**config.mk**
```make
export PLATFORM = asap7
export DESIGN_NAME = verificador_pin_param
export DESIGN_NICKNAME = d
export VERILOG_FILES = /design/src/rtl/verificador_pin_param_pkg.sv /design/src/rtl/verificador_pin_param_contador_timeout.sv /design/src/rtl/verificador_pin_param.sv
export SDC_FILE = /design/constraint.sdc
export NUM_CORES = 1
export LEC_CHECK = 0
export ABC_AREA = 1
export BUFFER_PORTS_ARGS = -buffer_cell BUFx4_ASAP7_75t_R
export CAP_MARGIN = 5
export CORE_UTILIZATION = 39
export CORNER = BC
export CTS_CLUSTER_SIZE = 8
export DETAILED_ROUTE_END_ITERATION = 12
export GPL_TIMING_DRIVEN = 0
export HOLD_SLACK_MARGIN = 3.0
export MAX_ROUTING_LAYER = M5
export PLACE_DENSITY = 0.71
export SLEW_MARGIN = 0
export SYNTH_ARGS = -nofsm -noshare
export SYNTH_HDL_FRONTEND = slang
export SYNTH_HIERARCHICAL = 1
export SYNTH_MINIMUM_KEEP_SIZE = 0
export SYNTH_SLANG_ARGS = --single-unit
```
**constraint.sdc**
```tcl
# times in ps, capacitances in fF
create_clock -name clk -period 470 [get_ports clk]
set_input_delay 94 -clock clk [delete_from_list [all_inputs] [get_ports clk]]
set_output_delay 94 -clock clk [all_outputs]
set_load 0.5 [all_outputs]
```
**src/rtl/verificador_pin_param_pkg.sv**
```systemverilog
// pkg_cajero: shared definitions for the cashier PIN-entry blocks.
//   estado_t        - FSM state encoding for verificador_pin_param
//   DIGITO_INVALIDO - keypad idle code
//   DIGITO_MAX      - largest valid BCD digit
//   ancho_contador  - bits needed to hold the values 0..cuenta_max
package pkg_cajero;

   typedef enum logic [1:0] {
      IDLE        = 2'd0,
      RECIBIENDO  = 2'd1,
      VERIFICANDO = 2'd2,
      BLOQUEADO   = 2'd3
   } estado_t;

   localparam logic [3:0] DIGITO_INVALIDO = 4'hF;
   localparam logic [3:0] DIGITO_MAX      = 4'd9;

   function automatic int ancho_contador(input int cuenta_max);
      return (cuenta_max < 2) ? 1 : $clog2(cuenta_max + 1);
   endfunction

endpackage

```
**src/rtl/verificador_pin_param_contador_timeout.sv**
```systemverilog
// contador_timeout: inactivity counter for the PIN-entry session.
//   clk       in  system clock
//   reset     in  synchronous, active-high reset
//   limpiar   in  restart the count from zero (has priority)
//   habilitar in  count while high
//   expirado  out high during the cycle in which the count sits at
//                 TIMEOUT_CICLOS-1 and is neither cleared nor disabled
module contador_timeout
   import pkg_cajero::*;
#(
   parameter int TIMEOUT_CICLOS = 1000
) (
   input  logic clk,
   input  logic reset,
   input  logic limpiar,
   input  logic habilitar,
   output logic expirado
);

   localparam int CW = ancho_contador(TIMEOUT_CICLOS - 1);
   localparam logic [CW-1:0] LIMITE = CW'(TIMEOUT_CICLOS - 1);

   logic [CW-1:0] cuenta;

   always_ff @(posedge clk) begin
      if (reset || limpiar) begin
         cuenta <= '0;
      end else if (habilitar && (cuenta != LIMITE)) begin
         cuenta <= cuenta + 1'b1;
      end
   end

   // A strobe in the same cycle as the limit wins: the session stays alive.
   assign expirado = habilitar && !limpiar && (cuenta == LIMITE);

endmodule

```
**src/rtl/verificador_pin_param.sv**
```systemverilog
// verificador_pin_param: parametrised PIN entry and verification FSM.
//   clk, reset        system clock, synchronous active-high reset
//   tarjeta_recibida  card inserted (level)
//   digito_stb/digito keypad digit strobe and BCD value (>9 ignored)
//   borrar_stb        backspace strobe
//   cancelar          abort the session
//   pin_correcto      expected PIN, first digit in the MS nibble
//   pin, num_digitos  digits entered so far (right-aligned) and their count
//   intentos          failed attempts, cleared only by a match or reset
//   pin_ok, pin_incorrecto, timeout, fin  one-cycle result pulses
//   advertencia       intentos >= INTENTOS_ADV
//   bloqueo           sticky lockout, only reset clears it
// Handshake: all strobes are single-cycle, sampled on the rising edge, and
// accepted only in RECIBIENDO; there is no back-pressure.
module verificador_pin_param
   import pkg_cajero::*;
#(
   parameter int DIGITOS        = 4,
   parameter int INTENTOS_MAX   = 3,
   parameter int INTENTOS_ADV   = 2,
   parameter int TIMEOUT_CICLOS = 1000
) (
   input  logic                               clk,
   input  logic                               reset,
   input  logic                               tarjeta_recibida,
   input  logic                               digito_stb,
   input  logic [3:0]                         digito,
   input  logic                               borrar_stb,
   input  logic                               cancelar,
   input  logic [4*DIGITOS-1:0]               pin_correcto,
   output logic [4*DIGITOS-1:0]               pin,
   output logic [$clog2(DIGITOS+1)-1:0]       num_digitos,
   output logic [$clog2(INTENTOS_MAX+1)-1:0]  intentos,
   output logic                               pin_ok,
   output logic                               pin_incorrecto,
   output logic                               advertencia,
   output logic                               bloqueo,
   output logic                               timeout,
   output logic                               fin
);

   localparam int PW = 4 * DIGITOS;
   localparam int NW = $clog2(DIGITOS + 1);
   localparam int IW = $clog2(INTENTOS_MAX + 1);

   estado_t          estado, estado_sig;
   logic [PW-1:0]    pin_sig;
   logic [NW-1:0]    num_sig;
   logic [IW-1:0]    intentos_sig, intentos_inc;
   logic             adv_sig, bloq_sig, ok_sig, inc_sig, to_sig, fin_sig;
   logic             expirado, habilitar_tmr, limpiar_tmr;

   // Counter only runs while collecting digits; being held at zero elsewhere
   // gives the clear-on-entry behaviour for free.
   assign habilitar_tmr = (estado == RECIBIENDO);
   assign limpiar_tmr   = !habilitar_tmr || digito_stb || borrar_stb;

   contador_timeout #(
      .TIMEOUT_CICLOS(TIMEOUT_CICLOS)
   ) u_contador_timeout (
      .clk      (clk),
      .reset    (reset),
      .limpiar  (limpiar_tmr),
      .habilitar(habilitar_tmr),
      .expirado (expirado)
   );

   assign intentos_inc = (intentos == IW'(INTENTOS_MAX)) ? intentos : intentos + 1'b1;

   always_comb begin
      estado_sig   = estado;
      pin_sig      = pin;
      num_sig      = num_digitos;
      intentos_sig = intentos;
      adv_sig      = advertencia;
      bloq_sig     = bloqueo;
      ok_sig       = 1'b0;
      inc_sig      = 1'b0;
      to_sig       = 1'b0;
      fin_sig      = 1'b0;
      case (estado)
         IDLE: begin
            pin_sig = '0;
            num_sig = '0;
            if (tarjeta_recibida) estado_sig = RECIBIENDO;
         end
         RECIBIENDO: begin
            if (cancelar) begin
               pin_sig    = '0;
               num_sig    = '0;
               fin_sig    = 1'b1;
               estado_sig = IDLE;
            end else if (borrar_stb) begin
               if (num_digitos != '0) begin
                  pin_sig = {4'h0, pin[PW-1:4]};
                  num_sig = num_digitos - 1'b1;
               end
            end else if (digito_stb) begin
               if (digito <= DIGITO_MAX) begin
                  pin_sig = {pin[PW-5:0], digito};
                  num_sig = num_digitos + 1'b1;
                  if (num_digitos == NW'(DIGITOS - 1)) estado_sig = VERIFICANDO;
               end
            end else if (expirado) begin
               pin_sig    = '0;
               num_sig    = '0;
               to_sig     = 1'b1;
               fin_sig    = 1'b1;
               estado_sig = IDLE;
            end
         end
         VERIFICANDO: begin
            if (pin == pin_correcto) begin
               // pin stays visible for the pulse cycle; IDLE clears it after.
               ok_sig       = 1'b1;
               fin_sig      = 1'b1;
               intentos_sig = '0;
               adv_sig      = 1'b0;
               estado_sig   = IDLE;
            end else begin
               inc_sig      = 1'b1;
               intentos_sig = intentos_inc;
               pin_sig      = '0;
               num_sig      = '0;
               adv_sig      = (intentos_inc >= IW'(INTENTOS_ADV));
               if (intentos_inc == IW'(INTENTOS_MAX)) begin
                  bloq_sig   = 1'b1;
                  fin_sig    = 1'b1;
                  estado_sig = BLOQUEADO;
               end else begin
                  estado_sig = RECIBIENDO;
               end
            end
         end
         BLOQUEADO: begin
            estado_sig = BLOQUEADO;
         end
         default: begin
            estado_sig = IDLE;
         end
      endcase
   end

   always_ff @(posedge clk) begin
      if (reset) begin
         estado         <= IDLE;
         pin            <= '0;
         num_digitos    <= '0;
         intentos       <= '0;
         advertencia    <= 1'b0;
         bloqueo        <= 1'b0;
         pin_ok         <= 1'b0;
         pin_incorrecto <= 1'b0;
         timeout        <= 1'b0;
         fin            <= 1'b0;
      end else begin
         estado         <= estado_sig;
         pin            <= pin_sig;
         num_digitos    <= num_sig;
         intentos       <= intentos_sig;
         advertencia    <= adv_sig;
         bloqueo        <= bloq_sig;
         pin_ok         <= ok_sig;
         pin_incorrecto <= inc_sig;
         timeout        <= to_sig;
         fin            <= fin_sig;
      end
   end

endmodule

```
After elaboration in Yosys (flattened, before gate mapping)
Cells that the tools add are included.
{"block": "totals", "reg_bits": 39, "inputBits": 26}
{"block": "classes", "addsub": 4, "order_cmp": 2, "n_eq_ne": 18, "n_mux": 38, "n_bitwise": 3, "n_reduce_logical": 16}
{"op": "two-way mux 16 bit", "n": 7}
{"op": "case mux 16 bit (3 select lines)", "n": 1}
{"op": "two-way mux 2 bit", "n": 11}
{"op": "two-way mux 3 bit", "n": 7}
{"op": "== test 16 bit", "n": 1}
{"op": "!= test 4 x 3 -> 1 bit (second input constant)", "n": 3}
{"op": "adder 10 x 1 -> 10 bit (second input constant)", "n": 1}
{"op": "== test 10 bit (second input constant)", "n": 1}
{"op": "!= test 10 bit (second input constant)", "n": 1}
{"op": "AND reduction 5 bit", "n": 2}
{"op": "two-way mux 1 bit", "n": 9}
{"op": "case mux 3 bit (3 select lines)", "n": 1}
{"op": "== test 2 bit (second input constant)", "n": 4}
{"op": "case mux 2 bit (4 select lines)", "n": 1}
{"op": "nonzero test 3 bit", "n": 2}
{"op": "!= test 5 x 4 -> 1 bit (second input constant)", "n": 1}
{"op": "!= test 5 bit (second input constant)", "n": 1}
{"op": "less-or-equal comparator 4 bit (second input constant)", "n": 1}
{"op": "!= test 2 bit (second input constant)", "n": 2}
{"op": "!= test 4 bit (second input constant)", "n": 1}
{"op": "adder 3 x 1 -> 3 bit (second input constant)", "n": 1}
{"op": "== test 3 x 2 -> 1 bit (second input constant)", "n": 1}
{"op": "logical AND 1 bit", "n": 3}
{"op": "logical OR 1 bit", "n": 3}
{"op": "12 further kinds", "n": 15}

Depth between registers and ports, before layout
Gate-level depths: netlist of the first run.
{"block": "depth", "ltp_word": 12, "ltp_mapped": 13}

Modules after synthesis
The synthesis of the first run kept the hierarchy.
{"module": "verificador_pin_param", "instances": 1, "cells_per_inst": 250, "area_each_um2": 29.933, "seq_area_each_um2": 8.165}
{"module": "contador_timeout", "instances": 1, "cells_per_inst": 79, "area_each_um2": 9.462, "seq_area_each_um2": 2.916}

Worst setup path before layout of the first run
OpenSTA, ideal clock, no wires.
{"block": "synth_path", "path_type": "input to register", "start": "input port digito_stb", "end": "register pin[0]", "setup_ps": 13.9, "t_arrival_ps": 266.0, "path_slack_ps": 190.1, "path_stages": 12, "path_buffers": 2, "cell_sequence": "NOR2x1 -> NAND2x1 -> INVx1 -> AND5x1 -> NOR2x1 -> NAND3x1 -> NAND3x1 -> AOI21x1 -> BUFx6f -> BUFx6f -> NAND2x1 -> AOI21x1"}
{"block": "synth_between", "elab_chain_len": 7, "elab_cells_between_ends": 12, "classes_between": "2 x eq/ne; 4 x mux; 6 x reduce/logical"}
{"item": "start: declaration", "line": "verificador_pin_param.sv:26", "text": "input logic digito_stb,"}
{"item": "logical OR 1 bit (2 in a row)", "line": "verificador_pin_param.sv:56", "text": "assign limpiar_tmr = !habilitar_tmr || digito_stb || borrar_stb;"}
{"item": "named net limpiar_tmr", "line": "verificador_pin_param.sv:51", "text": "logic expirado, habilitar_tmr, limpiar_tmr;"}
{"item": "logical NOT 1 bit", "line": "verificador_pin_param_contador_timeout.sv:34", "text": "assign expirado = habilitar && !limpiar && (cuenta == LIMITE);"}
{"item": "logical AND 1 bit (2 in a row)", "line": "verificador_pin_param_contador_timeout.sv:34"}
{"item": "named net expirado", "line": "verificador_pin_param.sv:51"}
{"item": "!= test 5 bit (no source line)"}
{"item": "AND reduction 5 bit (no source line)"}
{"item": "end signal: assignment", "line": "verificador_pin_param.sv:158", "text": "pin <= pin_sig;"}
{"item": "end: declaration", "line": "verificador_pin_param.sv:31", "text": "output logic [4*DIGITOS-1:0] pin,"}
The timed path passes the listed nets, and every way through them passes these cells.
A chain may end at the register's enable or synchronous reset.

Final worst setup path of the first run
{"block": "layout_path", "start": "input port digito_stb", "end": "register pin[1]"}
Same word-level chain as after synthesis.

==> run_results.csv, run 1 <==
group,metric,value,unit
sta,hold_viol,0,
worst_setup_path,crit_buf_inv,4,
drt,route.detailed.drc,0,
sta,rsz0062_at_grt,"no",
finish,fin_cells,461,
min_path,hold_class,"flop to flop",
power,ir_drop,1.81,mV
clock_network,clk_pin_slew_worst_paths,26,ps
clock_network,clk_latency,41,ps
clock_network,cts_tree,"done",
drt,m2_length,295,um
sta,skew,5.50,ps
worst_setup_path,criticalPathCategory,"primary input to flop",
power,power_density,6200,nW/um^2
die,die_h,12.1,um
clock_network,clockBufferDepth,2,
placed_design,hpwl,603,um
finish,nFillCells,506,
finish,final_nets,414,
power,total_power,297,uW
worst_setup_path,crit_fanout,10,
global_route,track_usage,8.52,%
synthesis,async_reset_ff_share,0,%
synthesis,synthCells,329,
placed_design,port_buffers,52,
finish,area_growth_syn_to_layout,21.7,%
synthesis,yosysUniqueCellTypes,28,
finish,diodes,0,
clock_network,cts_setup_buffers,0,
job,cap_violations,0,
sta,setup-violations-final,0,
drt,drtIter0Drc,48,
worst_setup_path,cp_top_family,"simple AND/OR/NAND/NOR gates",
drt,wl,753,um
power,netSwitchingPower,82.5,uW
synthesis,synth_flop_cell,"DFFHQNx1",
drt,ant_nets,0,
global_route,grt_max_degree,13,
synthesis,synth_area,39.4,um^2
drt,num_vias,2850,
sta,final.setup.tns,0,ps
min_path,hold_start,"bloqueo",
sta,holdWs,36.9,ps
synthesis,synth.area.top_cells,"DFFHQNx1, AOI21x1, NAND2x1, XOR2x2, NOR2x1",
clock_network,cts.sinks,38,
synthesis,yosys_warnings,33,
synthesis,syn_area_per_cell,0.120,um^2
drt,wire_per_inst,1.63,um
worst_setup_path,arrival,302,ps
placed_design,place_inst,453,
worst_setup_path,r2r-start,"estado[1]",
clock_network,numCtsBuffers,5,
worst_setup_path,crit_chain,"BUFx4 > NOR2x1 > NAND2x1 > INVx1 > AND5x1 > NOR2x1 > NAND3x1 > NAND3x1 > AOI21x1 > BUFx6f > BUFx6f > NAND2x1 > AOI21x1",
synthesis,synth_seq_cells,38,
sta,worstMarginPinSlew,64.4,ps
sta,fmax,3670,MHz
sta,slew_headroom,79.9,%
clock_network,htree_levels,2,
placed_design,routabilityCongestion,0.590,
global_route,grt_remaining_overflow,0,
drt,first_pass_iters,2,
synthesis,synth_common_cells,"INVx1, NAND2x1, DFFHQNx1, AOI21x1, NOR2x1",
sta,setup_slack,197,ps
synthesis,synth_top_area_share,28.1,%
finish,drive_gt1_share,31.1,%
synthesis,yosysSeqAreaShare,28.1,%
worst_setup_path,cp-end-kind,"flop",
power,power_frac_seq,41.9,%
clock_network,ctsHoldBuffers,0,
placed_design,post-place-ws,157,ps
sta,min_period_over_period,58.0,%
power,p_leak,31.1,nW
finish,multi_input_area,24.5,um^2
worst_setup_path,slowest_stage,"AND5x1",
worst_setup_path,worstSetupStartpoint,"digito_stb",
worst_setup_path,critical_path_required,499,ps
power,clockPowerShare,35.9,%
synthesis,synth_most_common_cell,"INVx1",
power,intPower,215,uW
sta,min_period,273,ps
synthesis,synth_top_cell_by_area,"DFFHQNx1",
power,p_sw_share,27.8,%
die,die_area,145,um^2
clock_network,clockRootBuffer,"BUFx2",
die,boundaryPins,53,
worst_setup_path,start_kind,"primary input",
die,start_util,40.6,%
sta,drv_slew,0,
synthesis,synth_fp_nets,355,
die,fp.dieW,12.1,um
global_route,grt_pass1_vias,2751,
finish,seqCellArea,11.1,um^2
drt,routed_via_density,6.18,
worst_setup_path,slowest_delay,31,ps
power,power.share.combinational,22.2,%
drt,wl_m3,355,um
die,rows,36,
clock_network,ctsResizeCount,0,
outcome,outcome,"complete, no violations",
die,coreArea,97.1,um^2
drt,routed-wl-m4,64,um
global_route,grt_pass1_wl,1270,um
cell families (layout without fill, tap and decap cells):
| logic type | count (synthesis) | after routing | share of synthesized area, % |
|---|---|---|---|
| AOI/OAI and AO/OA | 88 | 88 | 25.4 |
| buffers and inverters | 68 | 128 | 9.77 |
| DFF | 38 | 38 | 28.1 |
| xor gates and xnor gates | 21 | 21 | 8.55 |
| and+or+nand+nor | 114 | 114 | 28.2 |
routing by layer:
| layer | vias up | track usage [%] | part of all wire [%] |
|---|---|---|---|
| M1 | 1177 | - | - |
| M2 | 1501 | 15.2 | 39 |
| M3 | 135 | 12.3 | 47 |
| M4 | 37 | 1.87 | 8.5 |
| M5 | 0 | 2.64 | 4.9 |
| M6 | 0 | - | 0 |
| M7 | - | - | 0 |
state kept, by name, summed over array words and instances, names as in the netlist, 2 cells and up:
name                       flops
num_digitos                    3
intentos                       2
pin                           16
estado                         2
u_contador_timeout/cuenta     10
final timing paths:
| check | end | slack, ps | depth (start not counted) |
|---|---|---|---|
| max | pin[1] | 197 | 13 |
| min | bloqueo | 37 | 1 |
| max reg2reg | pin[1] | 198 | 13 |
| min reg2reg | bloqueo | 37 | 1 |
power by group through the flow:
stage / Combinational [mW] / Sequential [mW] / Clock, mW
finish: 0.0659 / 0.125 / 0.107
global route: 0.0687 / 0.125 / 0.112
floorplan: 0.0514 / 0.129 / 0
detailed placement: 0.0660 / 0.130 / 0
global placement: 0.0658 / 0.130 / 0
CTS: 0.0661 / 0.125 / 0.108
layout make-up:
type	instances	share of cell area (%)
timing repair buffer	52	11.1
sequential	38	23.1
clock buffer	8	2.40
multi-input combinational	223	51.0
inverter	52	4.80
buffer	16	3.22
tap	72	4.38
metrics by stage:
step                util, %  area (um^2)
floorplan                 -         39.4
global placement       48.2         46.8
detailed placement     48.2         46.8
CTS                    49.4         48.0
global route           49.4         48.0
finish                 49.4         48.0
cells in the final DEF (no fill, tap or decap), types with 2 or more instances in the layout:
cell type | netlist | final
NAND3x1 | 4 | 4
BUFx4 | 0 | 52
NOR2x1 | 32 | 32
BUFx4f | 2 | 3
XOR2x2 | 21 | 21
AOI21x1 | 36 | 36
NOR3x1 | 5 | 5
NAND2x2 | 2 | 2
OAI21x1 | 20 | 20
AND3x1 | 12 | 12
NOR2x2 | 4 | 4
AOI211x1 | 2 | 2
NAND2x1 | 44 | 44
DFFHQNx1 | 38 | 38
BUFx2 | 10 | 15
AO21x1 | 9 | 9
INVx1 | 51 | 51
AND2x2 | 5 | 5
BUFx6f | 4 | 4
AO32x1 | 12 | 12
OA21x2 | 8 | 8
worst register-to-register path, stage delays in order (launching register included):
cell and delay, ps:
DFFHQNx1 56, INVx3 15, NOR2x2 18, NAND2x1 13
INVx1 8, AND5x1 31, NOR2x1 19, NAND3x1 19
NAND3x1 13, AOI21x1 13, BUFx6f 19, BUFx6f 20
NAND2x1 11, AOI21x1 9
(Power assumes the default switching activity.)
==> run 2: changes to the inputs <==
--- a/config.mk
+++ b/config.mk
@@ -15,7 +15,7 @@
 export GPL_TIMING_DRIVEN = 0
 export HOLD_SLACK_MARGIN = 3.0
 export MAX_ROUTING_LAYER = M5
-export PLACE_DENSITY = 0.71
+export PLACE_DENSITY = 0.73
 export SLEW_MARGIN = 0
 export SYNTH_ARGS = -nofsm -noshare
 export SYNTH_HDL_FRONTEND = slang
==> constraint.sdc (replaced) <==
# times in ps, capacitances in fF
create_clock -name clk -period 225 [get_ports clk]
set_input_delay 45 -clock clk [delete_from_list [all_inputs] [get_ports clk]]
set_output_delay 45 -clock clk [all_outputs]
set_load 0.5 [all_outputs]
==> run 2 against run 1 <==
Compared with the run above: wire length rose by 4.5%; register-to-register slack got worse by 200 ps; critical path type is now flop to flop; total power grew 89%; design area rose by 5.9%; core utilization up 2.9 points; combinational power rose by 150%; largest power group unchanged; via count rose by 4.2%; worst setup slack worse by 200 ps; clock skew fell by 0.44 ps; cell count is 5.9% higher.
==> run_results.csv, run 2 (synthesized netlist as in run 1, its figures left out) <==
group,metric,value,unit
outcome,outcome,"complete, no violations",
die,boundaryPins,53,
power,power_density,11100,nW/um^2
drt,wire_per_inst,1.61,um
die,fp.dieW,12.1,um
job,cap_violations,0,
finish,regMostFlops,"pin",
worst_setup_path,rrSetupSlack,2,ps
finish,top_regs,"pin: 16 flops, u_contador_timeout/cuenta: 10 flops, num_digitos: 3 flops",
sta,min_period,223,ps
drt,wl_m3,392,um
sta,setup-violations-final,0,
die,rows,36,
global_route,grt_max_degree,20,
power,total_power,562,uW
sta,rsz0062_at_grt,"yes",
drt,first_pass_iters,3,
worst_setup_path,start_kind,"flop",
finish,final_common_cell,"BUFx4",
min_path,min_path_cells,3,
worst_setup_path,cp-end-kind,"flop",
finish,utilization,52.3,%
finish,drive_gt1_share,38.0,%
sta,worstMarginPinSlew,65.4,ps
sta,setup_slack,1.69,ps
sta,min_period_over_period,99.2,%
die,start_util,40.6,%
finish,final_nets,441,
placed_design,post-place-ws,-36.0,ps
drt,m2_length,296,um
placed_design,hpwl,614,um
min_path,min_to,"pin[10]",
clock_network,htree_levels,2,
clock_network,clk_latency,41,ps
finish,nFillCells,513,
finish,largest_reg_flops,16,
power,p_leak,35.2,nW
global_route,grt_remaining_overflow,0,
worst_setup_path,criticalPathCategory,"flop to flop",
drt,routed_via_density,6.08,
clock_network,clockBufferDepth,2,
worst_setup_path,r2r-start,"estado[1]",
die,die_h,12.1,um
drt,drtIter0Drc,61,
min_path,hold_class,"primary input to flop",
worst_setup_path,arrival,252,ps
clock_network,clockRootBuffer,"BUFx2",
sta,skew,5.06,ps
global_route,grt_pass1_vias,2881,
clock_network,cts.sinks,38,
sta,drv_slew,0,
placed_design,routabilityCongestion,0.601,
drt,ant_nets,0,
clock_network,cts_tree,"done",
min_path,hold_start,"reset",
drt,route.detailed.drc,0,
die,die_area,145,um^2
worst_setup_path,reg2reg_to,"num_digitos[1]",
clock_network,clk_pin_slew_worst_paths,28,ps
worst_setup_path,crit_fanout,6,
worst_setup_path,ff2ff_path_depth,12,
drt,num_vias,2969,
global_route,grt_pass1_wl,1310,um
sta,slew_headroom,79.6,%
finish,final_cell_mix,"BUFx4, INVx1, NAND2x1",
worst_setup_path,critical_path_required,254,ps
placed_design,port_buffers,52,
power,ir_drop,3.58,mV
clock_network,ctsHoldBuffers,0,
sta,hold_viol,0,
clock_network,numCtsBuffers,5,
finish,diodes,0,
drt,wl,787,um
finish,area_growth_syn_to_layout,28.9,%
global_route,track_usage,8.81,%
drt,routed-wl-m4,55,um
sta,fmax,4480,MHz
die,coreArea,97.1,um^2
-- run 2: changes by cell type in the layout (fill, tap and decap cells not counted), sizes merged --
cell and delta:
BUF +25, INV +2
-- run 2: what timing repair did --
item                                    CTS  global route
pin swaps                                 7             6
cloned                                    1             0
endpoints found under the setup margin   19            17
gates resized for setup                  14             4
setup buffers                            21             7
-- run 2: layer usage --
layer | vias up | track usage, % | part of all wire (%)
M1 | 1231 | - | -
M3 | 143 | 13.9 | 50
M5 | 0 | 2.64 | 5.3
M2 | 1555 | 14.7 | 38
M4 | 40 | 1.63 | 7.0
M7 | - | - | 0
M6 | 0 | - | 0
-- run 2: cell type report --
cell class,instances,area (um^2),share of cell area [%]
Multi-Input combinational cell,223,25.0,49.2
Sequential cell,38,11.1,21.8
Timing Repair Buffer,81,8.11,16.0
Inverter,52,2.33,4.59
Tap cell,72,2.10,4.13
Buffer,14,1.55,3.04
Clock buffer,6,0.481,0.947
Clock inverter,2,0.146,0.287
-- run 2: critical path, cell delays in order, from the launching register on --
cell and delay (ps):
DFFHQNx2 48, INVx3 8, NOR2x2 11, BUFx3 15, AND5x2 32, NOR2x2 10
NAND3x1 13, NAND3x1 12, AOI21x1 12, BUFx6f 18, BUFx12f 15, NAND2x2 6
AOI21x1 8
-- run 2: worst max path at each step --
stage,from,endpoint,cells after the start
after floorplan,estado[1],pin[0],13
after global placement,borrar_stb,pin[7],12
after detailed placement,borrar_stb,pin[0],12
after CTS,estado[0],pin[7],13
after global routing,estado[1],pin[7],12
final,estado[1],num_digitos[1],12
-- run 2: per-stage QoR --
stage	instance area (um^2)	std cells	TNS, ps	hold slack, ps
after global routing	50.8	488	-105	34.0
after floorplan	39.5	329	-257	35.3
after CTS	50.1	482	-9.46	33.7
final	50.8	488	0	34.2
after global placement	46.9	453	-524	36.4
after detailed placement	46.9	453	-532	36.9
-- run 2: power by group --
part	internal [mW]	switching [mW]	leakage (nW)	total (mW)
Clock	0.0458	0.0923	0.402	0.138
Combinational	0.0789	0.0835	28.5	0.162
Sequential	0.258	0.00315	6.31	0.261
==> run 3: changes to the inputs <==
--- a/config.mk
+++ b/config.mk
@@ -12,7 +12,7 @@
 export CORNER = BC
 export CTS_CLUSTER_SIZE = 8
 export DETAILED_ROUTE_END_ITERATION = 12
-export GPL_TIMING_DRIVEN = 0
+export GPL_TIMING_DRIVEN = 1
 export HOLD_SLACK_MARGIN = 3.0
 export MAX_ROUTING_LAYER = M5
 export PLACE_DENSITY = 0.73
@@ -22,3 +22,4 @@
 export SYNTH_HIERARCHICAL = 1
 export SYNTH_MINIMUM_KEEP_SIZE = 0
 export SYNTH_SLANG_ARGS = --single-unit
+export TNS_END_PERCENT = 50
==> run 3 against run 2 <==
Compared with the run above: clock skew fell by 0.74 ps; sequential power barely moved; core utilization fell by 0.90 points; worst hold slack got worse by 8.7 ps; sequential share of layout area rose by 0.38 points; count of clock-buffer cells in the layout rose by 2; total power rose by 1.8%; critical path depth fell by 1.
==> run_results.csv, run 3 (synthesized netlist as in run 1, its figures left out) <==
group,metric,value,unit
worst_setup_path,crit_fanout,5,
sta,rsz0062_at_grt,"yes",
worst_setup_path,crit_chain,"NOR2x2 > NAND2x2 > INVx2 > AND5x2 > NOR2x1 > NAND3x1 > NAND3x1 > AOI21x1 > BUFx3 > NAND2x1 > AOI21x1",
sta,min_period,223,ps
global_route,grt_pass1_vias,2819,
sta,setup-violations-final,0,
global_route,grt_max_degree,20,
worst_setup_path,ff2ff_path_depth,11,
global_route,track_usage,8.44,%
clock_network,htree_levels,2,
global_route,grt_pass1_wl,1260,um
die,rows,36,
sta,drv_slew,0,
clock_network,clk_pin_slew_worst_paths,28,ps
sta,min_period_over_period,99.2,%
outcome,outcome,"complete, no violations",
finish,largest_reg_flops,16,
worst_setup_path,arrival,252,ps
drt,ant_nets,0,
placed_design,port_buffers,52,
min_path,hold_class,"primary input to flop",
finish,nFillCells,508,
worst_setup_path,critical_path_required,253,ps
die,die_h,12.1,um
finish,regMostFlops,"pin",
global_route,busiest_layer,"M2",
power,p_leak,34.0,nW
die,die_area,145,um^2
sta,setup_slack,1.76,ps
global_route,grt_use_m4,1.49,%
global_route,use_m3,13.3,%
worst_setup_path,reg2reg_to,"pin[10]",
min_path,hold_start,"reset",
clock_network,cts_tree,"done",
worst_setup_path,r2r-start,"u_contador_timeout/cuenta[1]",
drt,wire_per_inst,1.59,um
sta,worstMarginPinSlew,67.2,ps
drt,drtIter0Drc,43,
die,fp.dieW,12.1,um
placed_design,dpl_cell_area,48.2,um^2
worst_setup_path,criticalPathCategory,"flop to flop",
min_path,min_to,"pin[12]",
worst_setup_path,slowest_stage,"DFFHQNx1",
clock_network,cts.sinks,38,
finish,fin_area,49.9,um^2
finish,area_growth_syn_to_layout,26.7,%
placed_design,post-place-ws,-16.0,ps
worst_setup_path,slowest_delay,48,ps
die,coreArea,97.1,um^2
clock_network,clockRootBuffer,"BUFx2",
finish,diodes,0,
sta,slew_headroom,79.0,%
finish,final_cell_mix,"BUFx4, INVx1, NAND2x1",
worst_setup_path,start_kind,"flop",
finish,utilization,51.4,%
worst_setup_path,cp-end-kind,"flop",
die,boundaryPins,53,
min_path,min_path_cells,2,
global_route,grt_remaining_overflow,0,
finish,drive_gt1_share,35.9,%
global_route,m2_usage,14.3,%
drt,wl,764,um
placed_design,hpwl,612,um
finish,final_nets,434,
placed_design,routabilityCongestion,0.597,
finish,top_regs,"pin: 16 flops, u_contador_timeout/cuenta: 10 flops, num_digitos: 3 flops",
worst_setup_path,rrSetupSlack,2,ps
job,cap_violations,0,
clock_network,clk_latency,40,ps
sta,fmax,4480,MHz
drt,first_pass_iters,4,
drt,routed_via_density,6.01,
power,ir_drop,3.42,mV
worst_setup_path,cp_top_family,"simple AND/OR/NAND/NOR gates",
worst_setup_path,crit_buf_inv,2,
finish,fin_cells,481,
finish,final_common_cell,"BUFx4",
placed_design,place_inst,468,
drt,num_vias,2893,
die,start_util,40.6,%
sta,hold_viol,0,
drt,route.detailed.drc,0,
clock_network,ctsHoldBuffers,0,
sta,skew,4.32,ps
clock_network,clockBufferDepth,2,
power,power_density,11500,nW/um^2
clock_network,numCtsBuffers,5,
==> run 3: changes by cell type in the layout (fill, tap and decap cells not counted), sizes merged <==
cell | previous run | this run
BUF | 101 | 96
INV | 54 | 52
==> run 3: where the power goes <==
group | internal (mW) | switching (mW) | total (mW)
registers | 0.258 | 0.00312 | 0.261
clock network | 0.0763 | 0.0880 | 0.164
logic | 0.0674 | 0.0794 | 0.147
==> run 3: metal layers <==
layer  vias to the layer above  share of wire [%]  wire (um)
M6                           0                  0          0
M3                         112                 50        379
M5                           0                4.5         34
M1                        1217                  -          -
M4                          40                5.6         43
M2                        1524                 40        306
M7                           -                  0          0
==> run 3: worst max-delay path by stage <==
| stage | cells past startpoint | endpoint | slack, ps | startpoint |
|---|---|---|---|---|
| 6_report | 11 | pin[10] | 2 | u_contador_timeout/cuenta[1] |
| 3_3_place_gp | 12 | pin[6] | -13 | digito_stb |
| 3_5_place_dp | 12 | pin[7] | -16 | digito_stb |
| 2_1_floorplan | 13 | pin[0] | -21 | estado[1] |
| 5_1_grt | 11 | pin[9] | -8 | u_contador_timeout/cuenta[1] |
| 4_1_cts | 11 | pin[10] | 0.4 | u_contador_timeout/cuenta[1] |
==> run 3: layout make-up <==
class / instances / area [um^2] / share of cell area [%]
tap: 72 / 2.10 / 4.21
multi-input combinational: 223 / 24.8 / 49.7
sequential: 38 / 11.1 / 22.2
inverter: 52 / 2.32 / 4.64
timing repair buffer: 88 / 8.81 / 17.6
clock buffer: 8 / 0.787 / 1.58
==> run 3: timing repair <==
item                                    in CTS  in global routing
setup buffers                                2                  2
cloned                                       1                  0
pin swaps                                    1                  6
endpoints found under the setup margin      19                 19
resized for setup                            2                  6
==> run 3: stage by stage <==
step | hold WS, ps | power [mW] | setup TNS [ps]
final | 25.4 | 0.572 | 0
after global routing | 24.9 | 0.586 | -105
after CTS | 24.4 | 0.570 | 0
after detailed placement | 36.7 | 0.412 | -269
after global placement | 36.6 | 0.411 | -224
after floorplan | 35.3 | 0.380 | -257
